### config.mk
export PLATFORM = ihp-sg13g2
export DESIGN_NAME = dla_platform_reset_sequencer_flat
export DESIGN_NICKNAME = d
export VERILOG_FILES = /design/src/rtl/dla_platform_reset_sequencer_pkg.sv /design/src/rtl/dla_platform_reset_sequencer_if.sv /design/src/rtl/dla_platform_reset_sequencer_sync.sv /design/src/rtl/dla_platform_reset_sequencer.sv /design/src/flat_wrapper.sv
export SDC_FILE = /design/constraint.sdc
export NUM_CORES = 1
export LEC_CHECK = 0
export BUFFER_PORTS_ARGS = -buffer_cell sg13g2_buf_2
export CAP_MARGIN = 15
export CORE_AREA = 17 17 80 83
export DETAILED_ROUTE_END_ITERATION = 7
export DIE_AREA = 0 0 97 100
export PLACE_DENSITY_LB_ADDON = 0.25
export SLEW_MARGIN = 10
export SYNTH_ARGS = -nofsm -noshare
export SYNTH_HDL_FRONTEND = slang
export SYNTH_HIERARCHICAL = 1
export SYNTH_SLANG_ARGS = --single-unit
### constraint.sdc
create_clock -name clk -period 1.1 [get_ports clk]
set_input_delay 0.22 -clock clk [delete_from_list [all_inputs] [get_ports clk]]
set_output_delay 0.22 -clock clk [all_outputs]
set_load 0.005 [all_outputs]
### src/rtl/dla_platform_reset_sequencer_pkg.sv
// Package for the DLA platform reset sequencer.
// Contents:
//   state_e        - sequencer FSM states
//   counter_width  - width of the shared hold/gap/timeout counter
//   params_legal   - parameter legality predicate used at elaboration
package dla_platform_reset_pkg;

  typedef enum logic [1:0] {
    HOLD    = 2'd0,
    RELEASE = 2'd1,
    RUN     = 2'd2,
    QUIESCE = 2'd3
  } state_e;

  // One counter serves all three timed phases, so it is sized for the
  // largest of them. The extra bit leaves headroom for saturation.
  function automatic int counter_width(input int a, input int b, input int c);
    int m;
    m = a;
    if (b > m) m = b;
    if (c > m) m = c;
    return $clog2(m) + 1;
  endfunction

  function automatic bit params_legal(input int num_stages, input int sync_depth,
                                      input int hold_cycles, input int gap_cycles,
                                      input int timeout_cycles);
    return (num_stages >= 1) && (sync_depth >= 2) && (hold_cycles >= 1) &&
           (gap_cycles >= 1) && (timeout_cycles >= 1);
  endfunction

endpackage

### src/rtl/dla_platform_reset_sequencer_if.sv
// Interface bundling the sequencer's handshake and reset outputs.
// Quiesce handshake: the sequencer raises o_quiesce_req and holds it until it
// samples i_quiesce_ack high (or its timeout expires); the ack is only
// meaningful while the request is high and is ignored at any other time.
//   master: sequencer side (drives resets, quiesce request, status)
//   slave : domain side (drives soft reset request and quiesce ack)
interface dla_platform_reset_sequencer_if #(
  parameter int NUM_STAGES = 3
);
  import dla_platform_reset_pkg::*;

  logic                  i_soft_reset_req;
  logic                  i_quiesce_ack;
  logic                  o_quiesce_req;
  logic [NUM_STAGES-1:0] o_resetn;
  logic                  o_all_released;
  logic                  o_busy;
  logic                  o_timeout_sticky;
  state_e                o_dbg_state;

  modport master (
    input  i_soft_reset_req, i_quiesce_ack,
    output o_quiesce_req, o_resetn, o_all_released, o_busy, o_timeout_sticky,
           o_dbg_state
  );

  modport slave (
    output i_soft_reset_req, i_quiesce_ack,
    input  o_quiesce_req, o_resetn, o_all_released, o_busy, o_timeout_sticky,
           o_dbg_state
  );
endinterface

### src/rtl/dla_platform_reset_sequencer_sync.sv
// Reset synchronizer: asserts asynchronously with aclrn, deasserts
// SYNC_DEPTH rising edges after aclrn goes high.
// Ports: clk, aclrn (async active-low), o_rst_sync (high = out of reset).
module dla_platform_reset_sync #(
  parameter int SYNC_DEPTH = 3
) (
  input  logic clk,
  input  logic aclrn,
  output logic o_rst_sync
);

  logic [SYNC_DEPTH-1:0] r_chain;

  always_ff @(posedge clk or negedge aclrn) begin
    if (!aclrn) r_chain <= '0;
    else        r_chain <= {r_chain[SYNC_DEPTH-2:0], 1'b1};
  end

  assign o_rst_sync = r_chain[SYNC_DEPTH-1];

endmodule

### src/rtl/dla_platform_reset_sequencer.sv
// DLA platform reset sequencer: holds a clock domain in reset, releases
// NUM_STAGES active-low resets in order, and performs quiesce-guarded soft
// re-resets on request.
// Ports: clk, aclrn (async active-low), bus (master modport carrying the
// soft reset request, quiesce handshake, staged resets and status flags).
module dla_platform_reset_sequencer
  import dla_platform_reset_pkg::*;
#(
  parameter int NUM_STAGES             = 3,
  parameter int SYNC_DEPTH             = 3,
  parameter int HOLD_CYCLES            = 16,
  parameter int STAGE_GAP_CYCLES       = 4,
  parameter int QUIESCE_TIMEOUT_CYCLES = 256
) (
  input  logic                           clk,
  input  logic                           aclrn,
  dla_platform_reset_sequencer_if.master bus
);

  if (!params_legal(NUM_STAGES, SYNC_DEPTH, HOLD_CYCLES, STAGE_GAP_CYCLES,
                    QUIESCE_TIMEOUT_CYCLES)) begin : g_param_check
    $error("dla_platform_reset_sequencer: illegal parameter set");
  end

  localparam int CW = counter_width(HOLD_CYCLES, STAGE_GAP_CYCLES,
                                    QUIESCE_TIMEOUT_CYCLES);
  localparam logic [CW-1:0] HOLD_LAST = CW'(HOLD_CYCLES - 1);
  localparam logic [CW-1:0] GAP_LAST  = CW'(STAGE_GAP_CYCLES - 1);
  localparam logic [CW-1:0] TO_LAST   = CW'(QUIESCE_TIMEOUT_CYCLES - 1);
  localparam logic [CW-1:0] CNT_MAX   = '1;

  logic                  w_rst_sync;
  state_e                r_state,  w_state_next;
  logic [CW-1:0]         r_cnt,    w_cnt_next,  w_cnt_inc;
  logic [NUM_STAGES-1:0] r_resetn, w_resetn_next, w_resetn_shift;
  logic                  r_qreq,   w_qreq_next;
  logic                  r_sticky, w_sticky_next;
  logic                  r_all_released;
  logic                  r_busy;

  dla_platform_reset_sync #(.SYNC_DEPTH(SYNC_DEPTH)) u_sync (
    .clk        (clk),
    .aclrn      (aclrn),
    .o_rst_sync (w_rst_sync)
  );

  // Saturating increment; the counter never wraps.
  assign w_cnt_inc      = (r_cnt == CNT_MAX) ? r_cnt : r_cnt + CW'(1);
  // Next stage to release: shift a one in from bit 0.
  assign w_resetn_shift = (r_resetn << 1) | NUM_STAGES'(1);

  always_comb begin
    w_state_next  = r_state;
    w_cnt_next    = r_cnt;
    w_resetn_next = r_resetn;
    w_qreq_next   = r_qreq;
    w_sticky_next = r_sticky;
    case (r_state)
      HOLD: begin
        // A pending request restarts the hold window.
        if (bus.i_soft_reset_req) begin
          w_cnt_next = '0;
        end else if (r_cnt >= HOLD_LAST) begin
          w_cnt_next    = '0;
          w_resetn_next = NUM_STAGES'(1);
          w_state_next  = (NUM_STAGES == 1) ? RUN : RELEASE;
        end else begin
          w_cnt_next = w_cnt_inc;
        end
      end
      RELEASE: begin
        if (r_cnt >= GAP_LAST) begin
          w_cnt_next    = '0;
          w_resetn_next = w_resetn_shift;
          if (&w_resetn_shift) w_state_next = RUN;
        end else begin
          w_cnt_next = w_cnt_inc;
        end
      end
      RUN: begin
        if (bus.i_soft_reset_req) begin
          w_state_next = QUIESCE;
          w_qreq_next  = 1'b1;
          w_cnt_next   = '0;
        end
      end
      QUIESCE: begin
        // Ack takes priority over a simultaneous timeout.
        if (bus.i_quiesce_ack || (r_cnt >= TO_LAST)) begin
          w_state_next  = HOLD;
          w_resetn_next = '0;
          w_qreq_next   = 1'b0;
          w_cnt_next    = '0;
          if (!bus.i_quiesce_ack) w_sticky_next = 1'b1;
        end else begin
          w_cnt_next = w_cnt_inc;
        end
      end
      default: w_state_next = HOLD;
    endcase
  end

  // Status flags are registered from the next-state values so they change on
  // the same edge as the resets they describe.
  always_ff @(posedge clk or negedge aclrn) begin
    if (!aclrn) begin
      r_state        <= HOLD;
      r_cnt          <= '0;
      r_resetn       <= '0;
      r_qreq         <= 1'b0;
      r_sticky       <= 1'b0;
      r_all_released <= 1'b0;
      r_busy         <= 1'b1;
    end else if (w_rst_sync) begin
      r_state        <= w_state_next;
      r_cnt          <= w_cnt_next;
      r_resetn       <= w_resetn_next;
      r_qreq         <= w_qreq_next;
      r_sticky       <= w_sticky_next;
      r_all_released <= &w_resetn_next;
      r_busy         <= (w_state_next != RUN);
    end
  end

  assign bus.o_resetn         = r_resetn;
  assign bus.o_quiesce_req    = r_qreq;
  assign bus.o_all_released   = r_all_released;
  assign bus.o_busy           = r_busy;
  assign bus.o_timeout_sticky = r_sticky;
  assign bus.o_dbg_state      = r_state;

endmodule

### src/flat_wrapper.sv
// flat-port wrapper written by rule: the top's interface ports become plain ports
module dla_platform_reset_sequencer_flat import dla_platform_reset_pkg::*;
#(
  parameter int NUM_STAGES             = 3,
  parameter int SYNC_DEPTH             = 3,
  parameter int HOLD_CYCLES            = 16,
  parameter int STAGE_GAP_CYCLES       = 4,
  parameter int QUIESCE_TIMEOUT_CYCLES = 256
)
  (clk, aclrn, bus_i_soft_reset_req, bus_i_quiesce_ack, bus_o_quiesce_req, bus_o_resetn, bus_o_all_released, bus_o_busy, bus_o_timeout_sticky, bus_o_dbg_state);
  dla_platform_reset_sequencer_if #(.NUM_STAGES(NUM_STAGES)) bus_i ();
  input  logic clk;
  input  logic aclrn;
  input wire logic [$bits(bus_i.i_soft_reset_req)-1:0] bus_i_soft_reset_req;
  input wire logic [$bits(bus_i.i_quiesce_ack)-1:0] bus_i_quiesce_ack;
  output wire logic [$bits(bus_i.o_quiesce_req)-1:0] bus_o_quiesce_req;
  output wire logic [$bits(bus_i.o_resetn)-1:0] bus_o_resetn;
  output wire logic [$bits(bus_i.o_all_released)-1:0] bus_o_all_released;
  output wire logic [$bits(bus_i.o_busy)-1:0] bus_o_busy;
  output wire logic [$bits(bus_i.o_timeout_sticky)-1:0] bus_o_timeout_sticky;
  output wire logic [$bits(bus_i.o_dbg_state)-1:0] bus_o_dbg_state;
  assign bus_i.i_soft_reset_req = bus_i_soft_reset_req;
  assign bus_i.i_quiesce_ack = bus_i_quiesce_ack;
  assign bus_o_quiesce_req = bus_i.o_quiesce_req;
  assign bus_o_resetn = bus_i.o_resetn;
  assign bus_o_all_released = bus_i.o_all_released;
  assign bus_o_busy = bus_i.o_busy;
  assign bus_o_timeout_sticky = bus_i.o_timeout_sticky;
  assign bus_o_dbg_state = bus_i.o_dbg_state;
  dla_platform_reset_sequencer #(.NUM_STAGES(NUM_STAGES), .SYNC_DEPTH(SYNC_DEPTH), .HOLD_CYCLES(HOLD_CYCLES), .STAGE_GAP_CYCLES(STAGE_GAP_CYCLES), .QUIESCE_TIMEOUT_CYCLES(QUIESCE_TIMEOUT_CYCLES)) u_core (.clk(clk), .aclrn(aclrn), .bus(bus_i));
endmodule
[After elaboration in Yosys (flattened, before gate mapping)]
Index checks and enable logic that the tools add are counted.
Word-level totals
  flip-flop bits (word level): 21
  bits of input ports: 4
  logic and storage cells: 50
Cells by class
  add/sub/neg operators: 1
  magnitude comparators: 3
  equal/unequal tests: 7
  muxes and demuxes: 22
  bitwise operators: 1
  reductions and logical operators: 8
Operators with widths (number)
  2-to-1 mux 9 bit: 6
  case mux 9 bit (4 select lines): 1
  2-to-1 mux 2 bit: 6
  2-to-1 mux 3 bit: 4
  adder 9 x 1 -> 9 bit (second input constant): 1
  == test 9 bit (second input constant): 1
  >= comparator 9 x 2 -> 1 bit (second input constant): 1
  >= comparator 9 x 4 -> 1 bit (second input constant): 1
  >= comparator 9 x 8 -> 1 bit (second input constant): 1
  case mux 3 bit (3 select lines): 1
  case mux 2 bit (4 select lines): 1
  AND reduction 4 bit: 2
  == test 2 bit (second input constant): 2
  inequality test 2 bit (second input constant): 2
  AND reduction 2 bit: 2
  AND reduction 3 bit: 1
  == test 2 x 1 -> 1 bit (second input constant): 1
  logical NOT 2 bit: 1
  2-to-1 mux 1 bit: 2
  inequality test 2 x 1 -> 1 bit (second input constant): 1
  case mux 1 bit (2 select lines): 1
  nonzero test 2 bit: 1
  logical OR 1 bit: 1
  NOT 1 bit: 1

[Logic depth before layout (Yosys ltp)]
Gate-level depths: netlist (run 1).
  word-level depth: 5
  mapped depth: 7
  depth with buffers taken out: 6

[Cells and area by module]
The synthesis (run 1) kept the hierarchy.
By module, submodules not included
  dla_platform_reset_sequencer: times used 1, cells each 109, area each 1787.2 µm², sequential area each 832.8 µm²
  dla_platform_reset_sync: times used 1, cells each 4, area each 154.2 µm², sequential area each 147.0 µm²

[Least setup slack after synthesis (run 1)]
OpenSTA, ideal clock, no wires.
  path type: reg2reg
  start: reg u_core.r_cnt[4]
  end: reg u_core.r_all_released, in the netlist u_core/bus.o_all_released
  library setup time: 0.119 ns
  data arrival time: 0.947 ns
  path slack: 0.034 ns
  cell stages (with the launch flop): 7
  clock period less this slack: 1.066 ns
  cells stage by stage: dfrbpq_1 > nor4_2 > nand3_1 > a221oi_1 > nand3b_1 > a221oi_1 > a21o_1
Between the ends
  word-level cells in the longest chain between the ends: 5
  elaborated cells between the ends (all ways): 10
  classes of those cells: order compare: 3; mux: 5; reduce/logical: 2
Ends and longest elaborated chain
  start, declared: RTL line dla_platform_reset_sequencer.sv:34  | logic [CW-1:0] r_cnt, w_cnt_next, w_cnt_inc;
  start signal, assigned: RTL line dla_platform_reset_sequencer.sv:116  | r_cnt <= w_cnt_next;
  >= comparator 9 x 4 -> 1 bit / >= comparator 9 x 8 -> 1 bit (equally long branches): RTL line dla_platform_reset_sequencer.sv:63, dla_platform_reset_sequencer.sv:89
  2-to-1 mux 3 bit / logical OR 1 bit (equally long branches): RTL line dla_platform_reset_sequencer.sv:63, dla_platform_reset_sequencer.sv:89
  2-to-1 mux 3 bit (on tied branches): RTL line dla_platform_reset_sequencer.sv:61, dla_platform_reset_sequencer.sv:89
  case mux 3 bit (3 select lines) (*): RTL line dla_platform_reset_sequencer.sv:58  | case (r_state)
  AND reduction 3 bit (*): RTL line dla_platform_reset_sequencer.sv:120  | r_all_released <= &w_resetn_next;
  end signal, assigned: RTL line dla_platform_reset_sequencer.sv:120
  end, declared: RTL line dla_platform_reset_sequencer.sv:38  | logic r_all_released;
Mark *: on every way between the ends. The rest lies on a longest branch, timed or not.
A chain may end at the register's enable or synchronous reset.

[Worst setup path after layout (run 1)]
Ends and elaborated chain as after synthesis.

==> flow_metrics.tcl, run 1 <==
set metrics [dict create \
    status "complete, but fails checks" \
    failed_checks "negative setup slack" \
    fin_setup_tns_ps -172 \
    min_to "u_core/u_sync/r_chain[2]$_DFF_PN0_" \
    layout-drive-gt1-share_pct 30.3 \
    cp.required_ps 1190 \
    powerDensity_nw_per_um2 861 \
    post-route-drc-count 0 \
    dieWidth_um 97 \
    wl_metal2_um 1850 \
    fin_area_um2 2290 \
    hold_depth 0 \
    area_growth_pct 18.1 \
    cts_tree "built" \
    p_sw_mw 0.499 \
    synth_area_um2 1940 \
    grt_busiest_layer "Metal2" \
    final_util_pct 60.8 \
    metal3_length_um 1400 \
    slowest_delay_ps 200 \
    hold_buffers 0 \
    io_pins 13 \
    dp_hpwl_um 2490 \
    syn_area_per_cell_um2 17.2 \
    internal_power_mw 1.48 \
    combPwrFrac_pct 26.4 \
    finalSetupViolCount 7 \
    core_area_um2 3770 \
    swShare_pct 25.3 \
    metal4_length_um 117 \
    worst_slew_margin_rel_pct 90.6 \
    crit_path_max_fanout 3 \
    num_tap_cells 0 \
    fin_total_pwr_mw 1.98 \
    worst_path_max_delay_cell "dfrbpq_2" \
    synth_most_common_cell "dfrbpq_1" \
    min_path_type "flop to flop" \
    fillers 210 \
    cts-buffers-inserted 5 \
    insertion_delay_ps 200 \
    htreeDepth 2 \
    dieArea_um2 9700 \
    pwr-share-seq_pct 61.5 \
    synth_top_area_share_pct 50.5 \
    critPathKind "flop to flop" \
    ant_nets 0 \
    port_buffers 12 \
    synthTopCellsByArea "dfrbpq_1, nor2_1, o21ai_1" \
    groute.layer.metal4.usage_pct 0 \
    crit_arrival_ps 1240 \
    finalClockSkew_ps 9.29 \
    worst_r2r_path_depth 7 \
    use_metal2_pct 14.5 \
    path_cells "nor4_2 > nand3_1 > buf_1 > and2_1 > nand2_1 > a221oi_1 > a21o_1" \
    first_iter_violations 105 \
    ys.warnings.count 5 \
    drv_cap 0 \
    cts_sinks 20 \
    leakagePower_nw 103 \
    syn_inst 113 \
    grt_antenna_before_repair 0 \
    r2r_start "u_core/r_cnt[4]$_DFFE_PN0P_" \
    final_nets 161 \
    peakVddDrop_mv 8.29 \
    fmax_mhz 870 \
    startpoint_type "flop" \
    rsz0062_at_grt "true" \
    hold_viol 0 \
    holdWs_ps 193 \
    grt_use_total_pct 5.29 \
    period_needed_ps 1150 \
    tightest_slew_ps 236 \
    wl_per_cell_um 21.7 \
    ys_top_cells_by_count "dfrbpq_1, nor2_1, nand2_1, o21ai_1, nand3_1" \
    yosysUniqueCellTypes 30 \
    min_from "u_core/u_sync/r_chain[1]$_DFF_PN0_" \
    synth_fp_nets 117 \
    std_cell_rows 16 \
    ys_seq_elements 20 \
    num_vias 947 \
    r2r-end "u_core/bus.o_all_released$_DFFE_PN0P_" \
    clk_pin_slew_ps 60 \
    antenna_cells 0 \
    synth_flop_cell "dfrbpq_1" \
    min_period_over_period_pct 104 \
    cts_buffer_depth 2 \
    p_clk_share_pct 12.1 \
    drv_fanout 0 \
    end_kind "flop" \
    dpl_cell_area_um2 2150 \
    dr.pass1.iters 4 \
    grt_pass1_wl_um 5420 \
    r2r_slack_ps -50 \
    yosysTopAreaCell "dfrbpq_1" \
    grt_pass1_vias 920 \
    wirelength_um 3370 \
    cts_root_buffer "buf_2" \
    drv_slew 0 \
    layout_setup_ws_ps -49.0 \
    viasPerCell 6.11 \
    start_util_pct 51.4 \
    metal3_usage_pct 7.67 \
    die_h_um 100 \
    place_congestion 0.450 \
    seq_area_frac_synth_pct 50.5 \
    grt_max_degree 9 \
    overflow 0 \
]
-- kinds of logic (layout without fill, tap and decap cells) --
family          after synthesis  after routing  share of synthesized area, %
xor+xnor                      7              7                          5.23
compound gates               23             23                          12.8
flops                        20             20                          50.5
buf+inv                      10             52                          5.23
other cells                   1              1                         0.374
mux                           2              2                          1.87
simple gates                 50             50                          24.0
-- worst max-delay path by stage --
stage	start	depth (start not counted)	slack, ps	to
2_1_floorplan	u_core/r_cnt[4]$_DFFE_PN0P_	6	30	u_core/bus.o_all_released$_DFFE_PN0P_
3_3_place_gp	u_core/r_cnt[4]$_DFFE_PN0P_	6	-30	u_core/bus.o_all_released$_DFFE_PN0P_
3_5_place_dp	u_core/r_cnt[5]$_DFFE_PN0P_	6	-60	u_core/bus.o_all_released$_DFFE_PN0P_
4_1_cts	u_core/r_cnt[4]$_DFFE_PN0P_	6	-30	u_core/bus.o_all_released$_DFFE_PN0P_
5_1_grt	u_core/r_cnt[7]$_DFFE_PN0P_	6	-170	u_core/bus.o_all_released$_DFFE_PN0P_
6_report	u_core/r_cnt[4]$_DFFE_PN0P_	7	-50	u_core/bus.o_all_released$_DFFE_PN0P_
-- power by group through the flow --
stage	clock (mW)	sequential, mW	combinational [mW]
global route	0.282	1.23	0.586
finish	0.239	1.21	0.522
detailed placement	0	1.22	0.474
floorplan	0	1.21	0.312
CTS	0.248	1.20	0.484
global placement	0	1.22	0.458
-- sequential cells by signal, summed over array words and instances, names as in the netlist --
name	flops
u_core/bus.o_resetn	3
u_core/bus.o_busy	1
u_core/bus.o_all_released	1
u_core/bus.o_quiesce_req	1
u_core/bus.o_dbg_state	2
u_core/r_cnt	8
u_core/bus.o_timeout_sticky	1
u_core/u_sync/r_chain	3
-- stage by stage --
| step | setup slack, ps | std cells |
|---|---|---|
| global route | -166 | 155 |
| detailed placement | -56.1 | 144 |
| floorplan | 34.0 | 113 |
| global placement | -33.1 | 144 |
| CTS | -27.5 | 150 |
| finish | -49.0 | 155 |
-- repair_timing --
action                                  in CTS  in global routing
setup buffers                                1                  5
gates cloned                                 0                  0
endpoints found under the setup margin       4                 11
pin swaps                                    3                 10
gates resized for setup                      3                 19
-- layout by cell type (no fill, tap or decap), types with 2 or more instances in the layout --
master    netlist  routed
a21o_1          5       4
a21oi_1         6       5
a21oi_2         1       2
a221oi_1        3       3
and2_1          3       2
and4_1          2       2
buf_1           0      24
buf_2           0      21
dfrbpq_1       20      10
dfrbpq_2        0      10
inv_1           6       6
mux2_1          2       2
nand2_1         8       8
nand2b_1        3       3
nand3_1         7       7
nand3b_1        2       2
nand4_1         3       3
nor2_1         12       6
nor2_2          2       8
nor2b_1         2       2
o21ai_1         8       8
xnor2_1         4       4
xor2_1          3       3
-- critical path, delay by kind of cell, from the launching register on --
family	cells	cell delay (ps)
simple gates	4	530
compound gates	2	220
flops	1	200
buf+inv	1	120
-- area by class of cell --
class / instances / area, µm² / share of cell area (%)
inverters: 7 / 39.9 / 1.74
multi-input cells: 82 / 884 / 38.5
repair buffers: 40 / 319 / 13.9
clock buffers: 5 / 45.4 / 1.98
tie cells: 1 / 7.26 / 0.316
flip-flops and latches: 20 / 998 / 43.5
-- metal layers --
metal	part of all wire, %	up-vias
Metal1	-	490
Metal2	55	429
Metal3	42	28
Metal4	3.5	0
Metal5	0	-
Power figures use the tool's default switching activity.
==> run 2: changes to the inputs <==
BUFFER_PORTS_ARGS = -buffer_cell sg13g2_buf_4   (was -buffer_cell sg13g2_buf_2)
==> run 2 against run 1 <==
The flow still finishes with violations (negative setup slack). Clock-buffer cell count unchanged. Utilization up 2.4 points. Via count down 2.2%. Sequential power about the same. Clock power about the same. Power up 0.92%. Largest power group unchanged. Worst setup slack better by 38 ps. Critical path type unchanged.
==> flow_metrics.tcl, run 2 (same netlist as run 1, synthesis figures left out) <==
set metrics [dict create \
    overflow 0 \
    min_period_over_period_pct 101 \
    insertion_delay_ps 190 \
    htreeDepth 2 \
    wirelength_um 3380 \
    dp_hpwl_um 2520 \
    hold_buffers 0 \
    min_path_type "flop to flop" \
    core_area_um2 3770 \
    io_pins 13 \
    worst_r2r_path_depth 7 \
    hold_depth 0 \
    place_congestion 0.447 \
    viasPerCell 5.82 \
    worst_slew_margin_rel_pct 90.6 \
    start_util_pct 51.4 \
    largest_reg_flops 8 \
    fillers 203 \
    cts_buffer_depth 2 \
    end_kind "flop" \
    drv_cap 0 \
    cp.required_ps 1190 \
    fmax_mhz 900 \
    first_iter_violations 98 \
    tightest_slew_ps 236 \
    dieArea_um2 9700 \
    cts_sinks 20 \
    dieWidth_um 97 \
    period_needed_ps 1110 \
    grt_pass1_vias 921 \
    wl_per_cell_um 21.3 \
    die_h_um 100 \
    failed_checks "negative setup slack" \
    finalClockSkew_ps 3.57 \
    final_nets 165 \
    clk_pin_slew_ps 60 \
    worst_path_max_delay_cell "dfrbpq_2" \
    peakVddDrop_mv 9.30 \
    num_vias 926 \
    std_cell_rows 16 \
    area_growth_pct 22.7 \
    cts_root_buffer "buf_2" \
    dr.pass1.iters 4 \
    rsz0062_at_grt "true" \
    antenna_cells 0 \
    layout-drive-gt1-share_pct 27.7 \
    status "complete, but fails checks" \
    fin_total_pwr_mw 1.99 \
    grt_pass1_wl_um 5500 \
    grt_antenna_before_repair 0 \
    num_tap_cells 0 \
    drv_slew 0 \
    hold_viol 0 \
    slowest_delay_ps 200 \
    layout_setup_ws_ps -10.6 \
    critPathKind "flop to flop" \
    powerDensity_nw_per_um2 837 \
    holdWs_ps 202 \
    grt_use_total_pct 5.40 \
    regMostFlops "u_core/r_cnt" \
    ant_nets 0 \
    grt_max_degree 9 \
    port_buffers 12 \
    path_cells "buf_1 > and4_1 > a21o_1 > o21ai_1 > o21ai_1 > a221oi_1 > a21o_1" \
    cts-buffers-inserted 5 \
    final_cell_mix "buf_1, buf_4, dfrbpq_1" \
    post-route-drc-count 0 \
    finalSetupViolCount 1 \
    cts_tree "built" \
    leakagePower_nw 99.0 \
    crit_arrival_ps 1200 \
    final_common_cell "buf_1" \
    fin_setup_tns_ps -10.6 \
    crit_path_max_fanout 3 \
    startpoint_type "flop" \
    drv_fanout 0 \
]
## run 2: layout make-up
| cell class | instances | area, µm² | area share (%) |
|---|---|---|---|
| flip-flops and latches | 20 | 994 | 41.7 |
| multi-input cells | 82 | 882 | 37.0 |
| repair buffers | 44 | 414 | 17.4 |
| clock buffers | 5 | 45.4 | 1.90 |
| inverters | 7 | 39.9 | 1.68 |
| tie cells | 1 | 7.26 | 0.305 |
## run 2: final timing paths
kind,start,endpoint,slack (ps)
max,u_core/r_cnt[7]$_DFFE_PN0P_,u_core/bus.o_all_released$_DFFE_PN0P_,-10
min,u_core/u_sync/r_chain[0]$_DFF_PN0_,u_core/u_sync/r_chain[1]$_DFF_PN0_,200
max in group asynchronous,aclrn,u_core/bus.o_dbg_state[0]$_DFFE_PN0P_,580
max reg2reg,u_core/r_cnt[7]$_DFFE_PN0P_,u_core/bus.o_all_released$_DFFE_PN0P_,-10
min in group asynchronous,aclrn,u_core/r_cnt[1]$_DFFE_PN0P_,220
min reg2reg,u_core/u_sync/r_chain[0]$_DFF_PN0_,u_core/u_sync/r_chain[1]$_DFF_PN0_,200
## run 2: power by group
group	internal, mW	total [mW]	switching (mW)
Combinational	0.273	0.537	0.264
Sequential	1.14	1.22	0.0799
Clock	0.0903	0.238	0.148
## run 2: per-stage QoR
stage	instances	worst slack, ps	utilization, %	instance area [µm²]
2_1_floorplan	113	34.0	-	1940
3_3_place_gp	144	-25.1	58.7	2220
3_5_place_dp	144	-23.9	58.7	2220
4_1_cts	150	2.87	60.2	2270
5_1_grt	159	-119	63.1	2380
6_report	159	-10.6	63.1	2380
## run 2: timing repair
action,in CTS,in global routing
setup buffers,1,9
endpoints found under the setup margin,1,11
pin swaps,3,17
gates resized for setup,3,16
## run 2: per-layer routing
metal   part of all wire [%]  vias up  global-route usage (%)  wire, µm
Metal5                     0        -                       0         0
Metal2                    59      420                    15.5      2000
Metal3                    40       11                    7.37      1350
Metal1                     -      495                       -         -
Metal4                   1.1        0                       0        38
## run 2: worst max-delay path: cells and delay by family (launching register included)
kind | cells | cell delay (ps)
AOI/OAI and AO/OA | 5 | 600
buffers and inverters | 1 | 70
DFF | 1 | 200
and+or+nand+nor | 1 | 140
==> run 3: changes to the inputs <==
ABC_CLOCK_PERIOD_IN_PS = 1100   (was not set)
MAX_ROUTING_LAYER = Metal4   (was not set)
SYNTH_HIERARCHICAL = not set   (was 1)
==> run 3 against run 2 <==
The flow still finishes with violations (negative setup slack). Worst setup slack worse by 69 ps. Clock power up 18%. Sequential power up 8%. Clock-buffer cell count up 3. Synthesized cell count up 9.7%. Critical path depth up 1. Sequential cell count unchanged. Fmax down 5.9%. Clock skew up 5.9 ps. Utilization up 3.7 points. Power up 24%. Critical endpoint is now u_core.bus.o_all_released$_DFFE_PN0P_. Largest power group unchanged. Highest routed layer unchanged.
==> flow_metrics.tcl, run 3 <==
set metrics [dict create \
    status "complete, but fails checks" \
    failed_checks "negative setup slack" \
    cp.required_ps 1190 \
    path_cells "nand4_1 > buf_1 > nor2_2 > buf_1 > o21ai_1 > nand2b_1 > a22oi_1 > a21o_1" \
    clk_pin_slew_ps 60 \
    die_h_um 100 \
    syn_inst 124 \
    hold_buffers 0 \
    viasPerCell 6.03 \
    grt_use_total_pct 8.58 \
    crit_path_max_fanout 4 \
    area_growth_pct 29.3 \
    synthTopCellsByArea "dfrbpq_1, o21ai_1, nor2_1" \
    drv_slew 0 \
    antenna_cells 0 \
    cts_sinks 20 \
    cts_root_buffer "buf_2" \
    grt_pass1_wl_um 6310 \
    layout-drive-gt1-share_pct 23.1 \
    wirelength_um 3900 \
    p_clk_share_pct 11.4 \
    p_sw_mw 0.693 \
    r2r_slack_ps -80 \
    port_buffers 12 \
    syn_area_per_cell_um2 15.7 \
    end_kind "flop" \
    finalClockSkew_ps 9.49 \
    fin_cells 182 \
    worst_path_max_delay_cell "dfrbpq_2" \
    place_congestion 0.563 \
    num_tap_cells 0 \
    r2r-end "u_core.bus.o_all_released$_DFFE_PN0P_" \
    post-place-cells 165 \
    worst_r2r_path_depth 8 \
    ys_top_cells_by_count "dfrbpq_1, o21ai_1, nor2_1" \
    regMostFlops "u_core.r_cnt" \
    final_util_pct 66.8 \
    drv_fanout 0 \
    powerDensity_nw_per_um2 983 \
    startpoint_type "flop" \
    fillers 193 \
    swShare_pct 28.0 \
    pre_cts_ws_ps -88.8 \
    synth_flop_cell "dfrbpq_1" \
    grt_max_degree 9 \
    final_common_cell "buf_1" \
    layout_setup_ws_ps -80.1 \
    first_iter_violations 99 \
    fin_total_pwr_mw 2.48 \
    grt_pass1_vias 1055 \
    cts_buffer_depth 2 \
    min_from "u_core.u_sync.r_chain[1]$_DFF_PN0_" \
    cts_tree "built" \
    worst_slew_margin_rel_pct 90.6 \
    rsz0062_at_grt "true" \
    dp_hpwl_um 2860 \
    insertion_delay_ps 200 \
    largest_reg_flops 8 \
    multi_input_area_um2 894 \
    internal_power_mw 1.78 \
    synth_fp_nets 128 \
    tightest_slew_ps 237 \
    dieWidth_um 97 \
    final_nets 185 \
    num_vias 1097 \
    final_cell_mix "buf_1, o21ai_1, buf_4" \
    slowest_delay_ps 200 \
    crit_arrival_ps 1270 \
    synth_most_common_cell "dfrbpq_1" \
    combPwrFrac_pct 35.5 \
    post-route-drc-count 0 \
    io_pins 13 \
    cts-buffers-inserted 5 \
    ff_latch_area_um2 992 \
    hold_depth 0 \
    min_path_type "flop to flop" \
    finalSetupViolCount 7 \
    peakVddDrop_mv 7.85 \
    fmax_mhz 847 \
    dr.pass1.iters 4 \
    synth_area_um2 1950 \
    core_area_um2 3770 \
    min_to "u_core.u_sync.r_chain[2]$_DFF_PN0_" \
    pwr-share-seq_pct 53.1 \
    critPathKind "flop to flop" \
    r2r_start "u_core.r_cnt[2]$_DFFE_PN0P_" \
    overflow 0 \
    leakagePower_nw 92.8 \
    wl_per_cell_um 21.5 \
    ys_seq_elements 20 \
    min_period_over_period_pct 107 \
    cp-startpoint "u_core.r_cnt[2]$_DFFE_PN0P_" \
    yosysTopAreaCell "dfrbpq_1" \
    std_cell_rows 16 \
    synth_top_area_share_pct 50.3 \
    crit_top_cell "buf_1" \
    period_needed_ps 1180 \
    yosysUniqueCellTypes 24 \
    htreeDepth 2 \
    dieArea_um2 9700 \
    grt_antenna_before_repair 0 \
    seq_area_frac_synth_pct 50.3 \
    drv_cap 0 \
    hold_viol 0 \
    start_util_pct 51.6 \
    ant_nets 0 \
    ys.warnings.count 1 \
]
## run 3: cell type report
| type | count | share of cell area, % |
|---|---|---|
| clock buffers | 8 | 2.66 |
| inverters | 10 | 2.16 |
| multi-input cells | 89 | 35.5 |
| flip-flops and latches | 20 | 39.4 |
| tie cells | 1 | 0.288 |
| repair buffers | 54 | 20.0 |
## run 3: per-stage QoR
step                      hold WS [ps]  cell area [µm²]  TNS (ps)
after floorplan                    184             1950     -13.0
after global placement             187             2330      -185
after detailed placement           192             2330      -716
after CTS                          207             2480      -188
after global routing               194             2520     -1410
final                              204             2520      -335
## run 3: repair_timing
item | 4_1_cts | 5_1_grt
setup buffers | 7 | 4
endpoints found under the setup margin | 15 | 17
pin swaps | 8 | 11
gates resized for setup | 9 | 8
## run 3: how the worst max path moves through the flow
stage | endpoint | slack [ps] | depth (start not counted)
after floorplan | u_core.bus.o_all_released$_DFFE_PN0P_ | -10 | 6
after CTS | u_core.bus.o_all_released$_DFFE_PN0P_ | -60 | 7
final | u_core.bus.o_all_released$_DFFE_PN0P_ | -80 | 8
after global routing | u_core.bus.o_all_released$_DFFE_PN0P_ | -180 | 7
after detailed placement | u_core.bus.o_all_released$_DFFE_PN0P_ | -90 | 7
after global placement | u_core.bus.o_all_released$_DFFE_PN0P_ | -60 | 7
## run 3: logic make-up after synthesis
kind of cell,share of synthesized area [%]
DFF,50.3
AOI/OAI and AO/OA,17.3
and+or+nand+nor,23.7
buffers and inverters,5.40
xor gates and xnor gates,2.98
other,0.372
## run 3: critical path, delay by kind of cell (launching register included)
family	cells	cell delay, ps
AO/OA/AOI/OAI	3	270
buffers and inverters	2	240
flip-flops	1	200
AND/OR/NAND/NOR	3	380
## run 3: layer usage
layer / track usage [%] / wire length, µm / up-vias
Metal5: - / 0 / -
Metal4: 0.373 / 268 / 0
Metal2: 16.8 / 2020 / 485
Metal3: 8.58 / 1620 / 54
Metal1: - / - / 558
## run 3: power groups by stage
stage	Sequential (mW)	Clock (mW)	Combinational, mW
floorplan	1.29	0	0.410
global placement	1.32	0	0.779
detailed placement	1.33	0	0.800
CTS	1.31	0.287	0.846
global route	1.33	0.328	0.987
finish	1.32	0.282	0.880
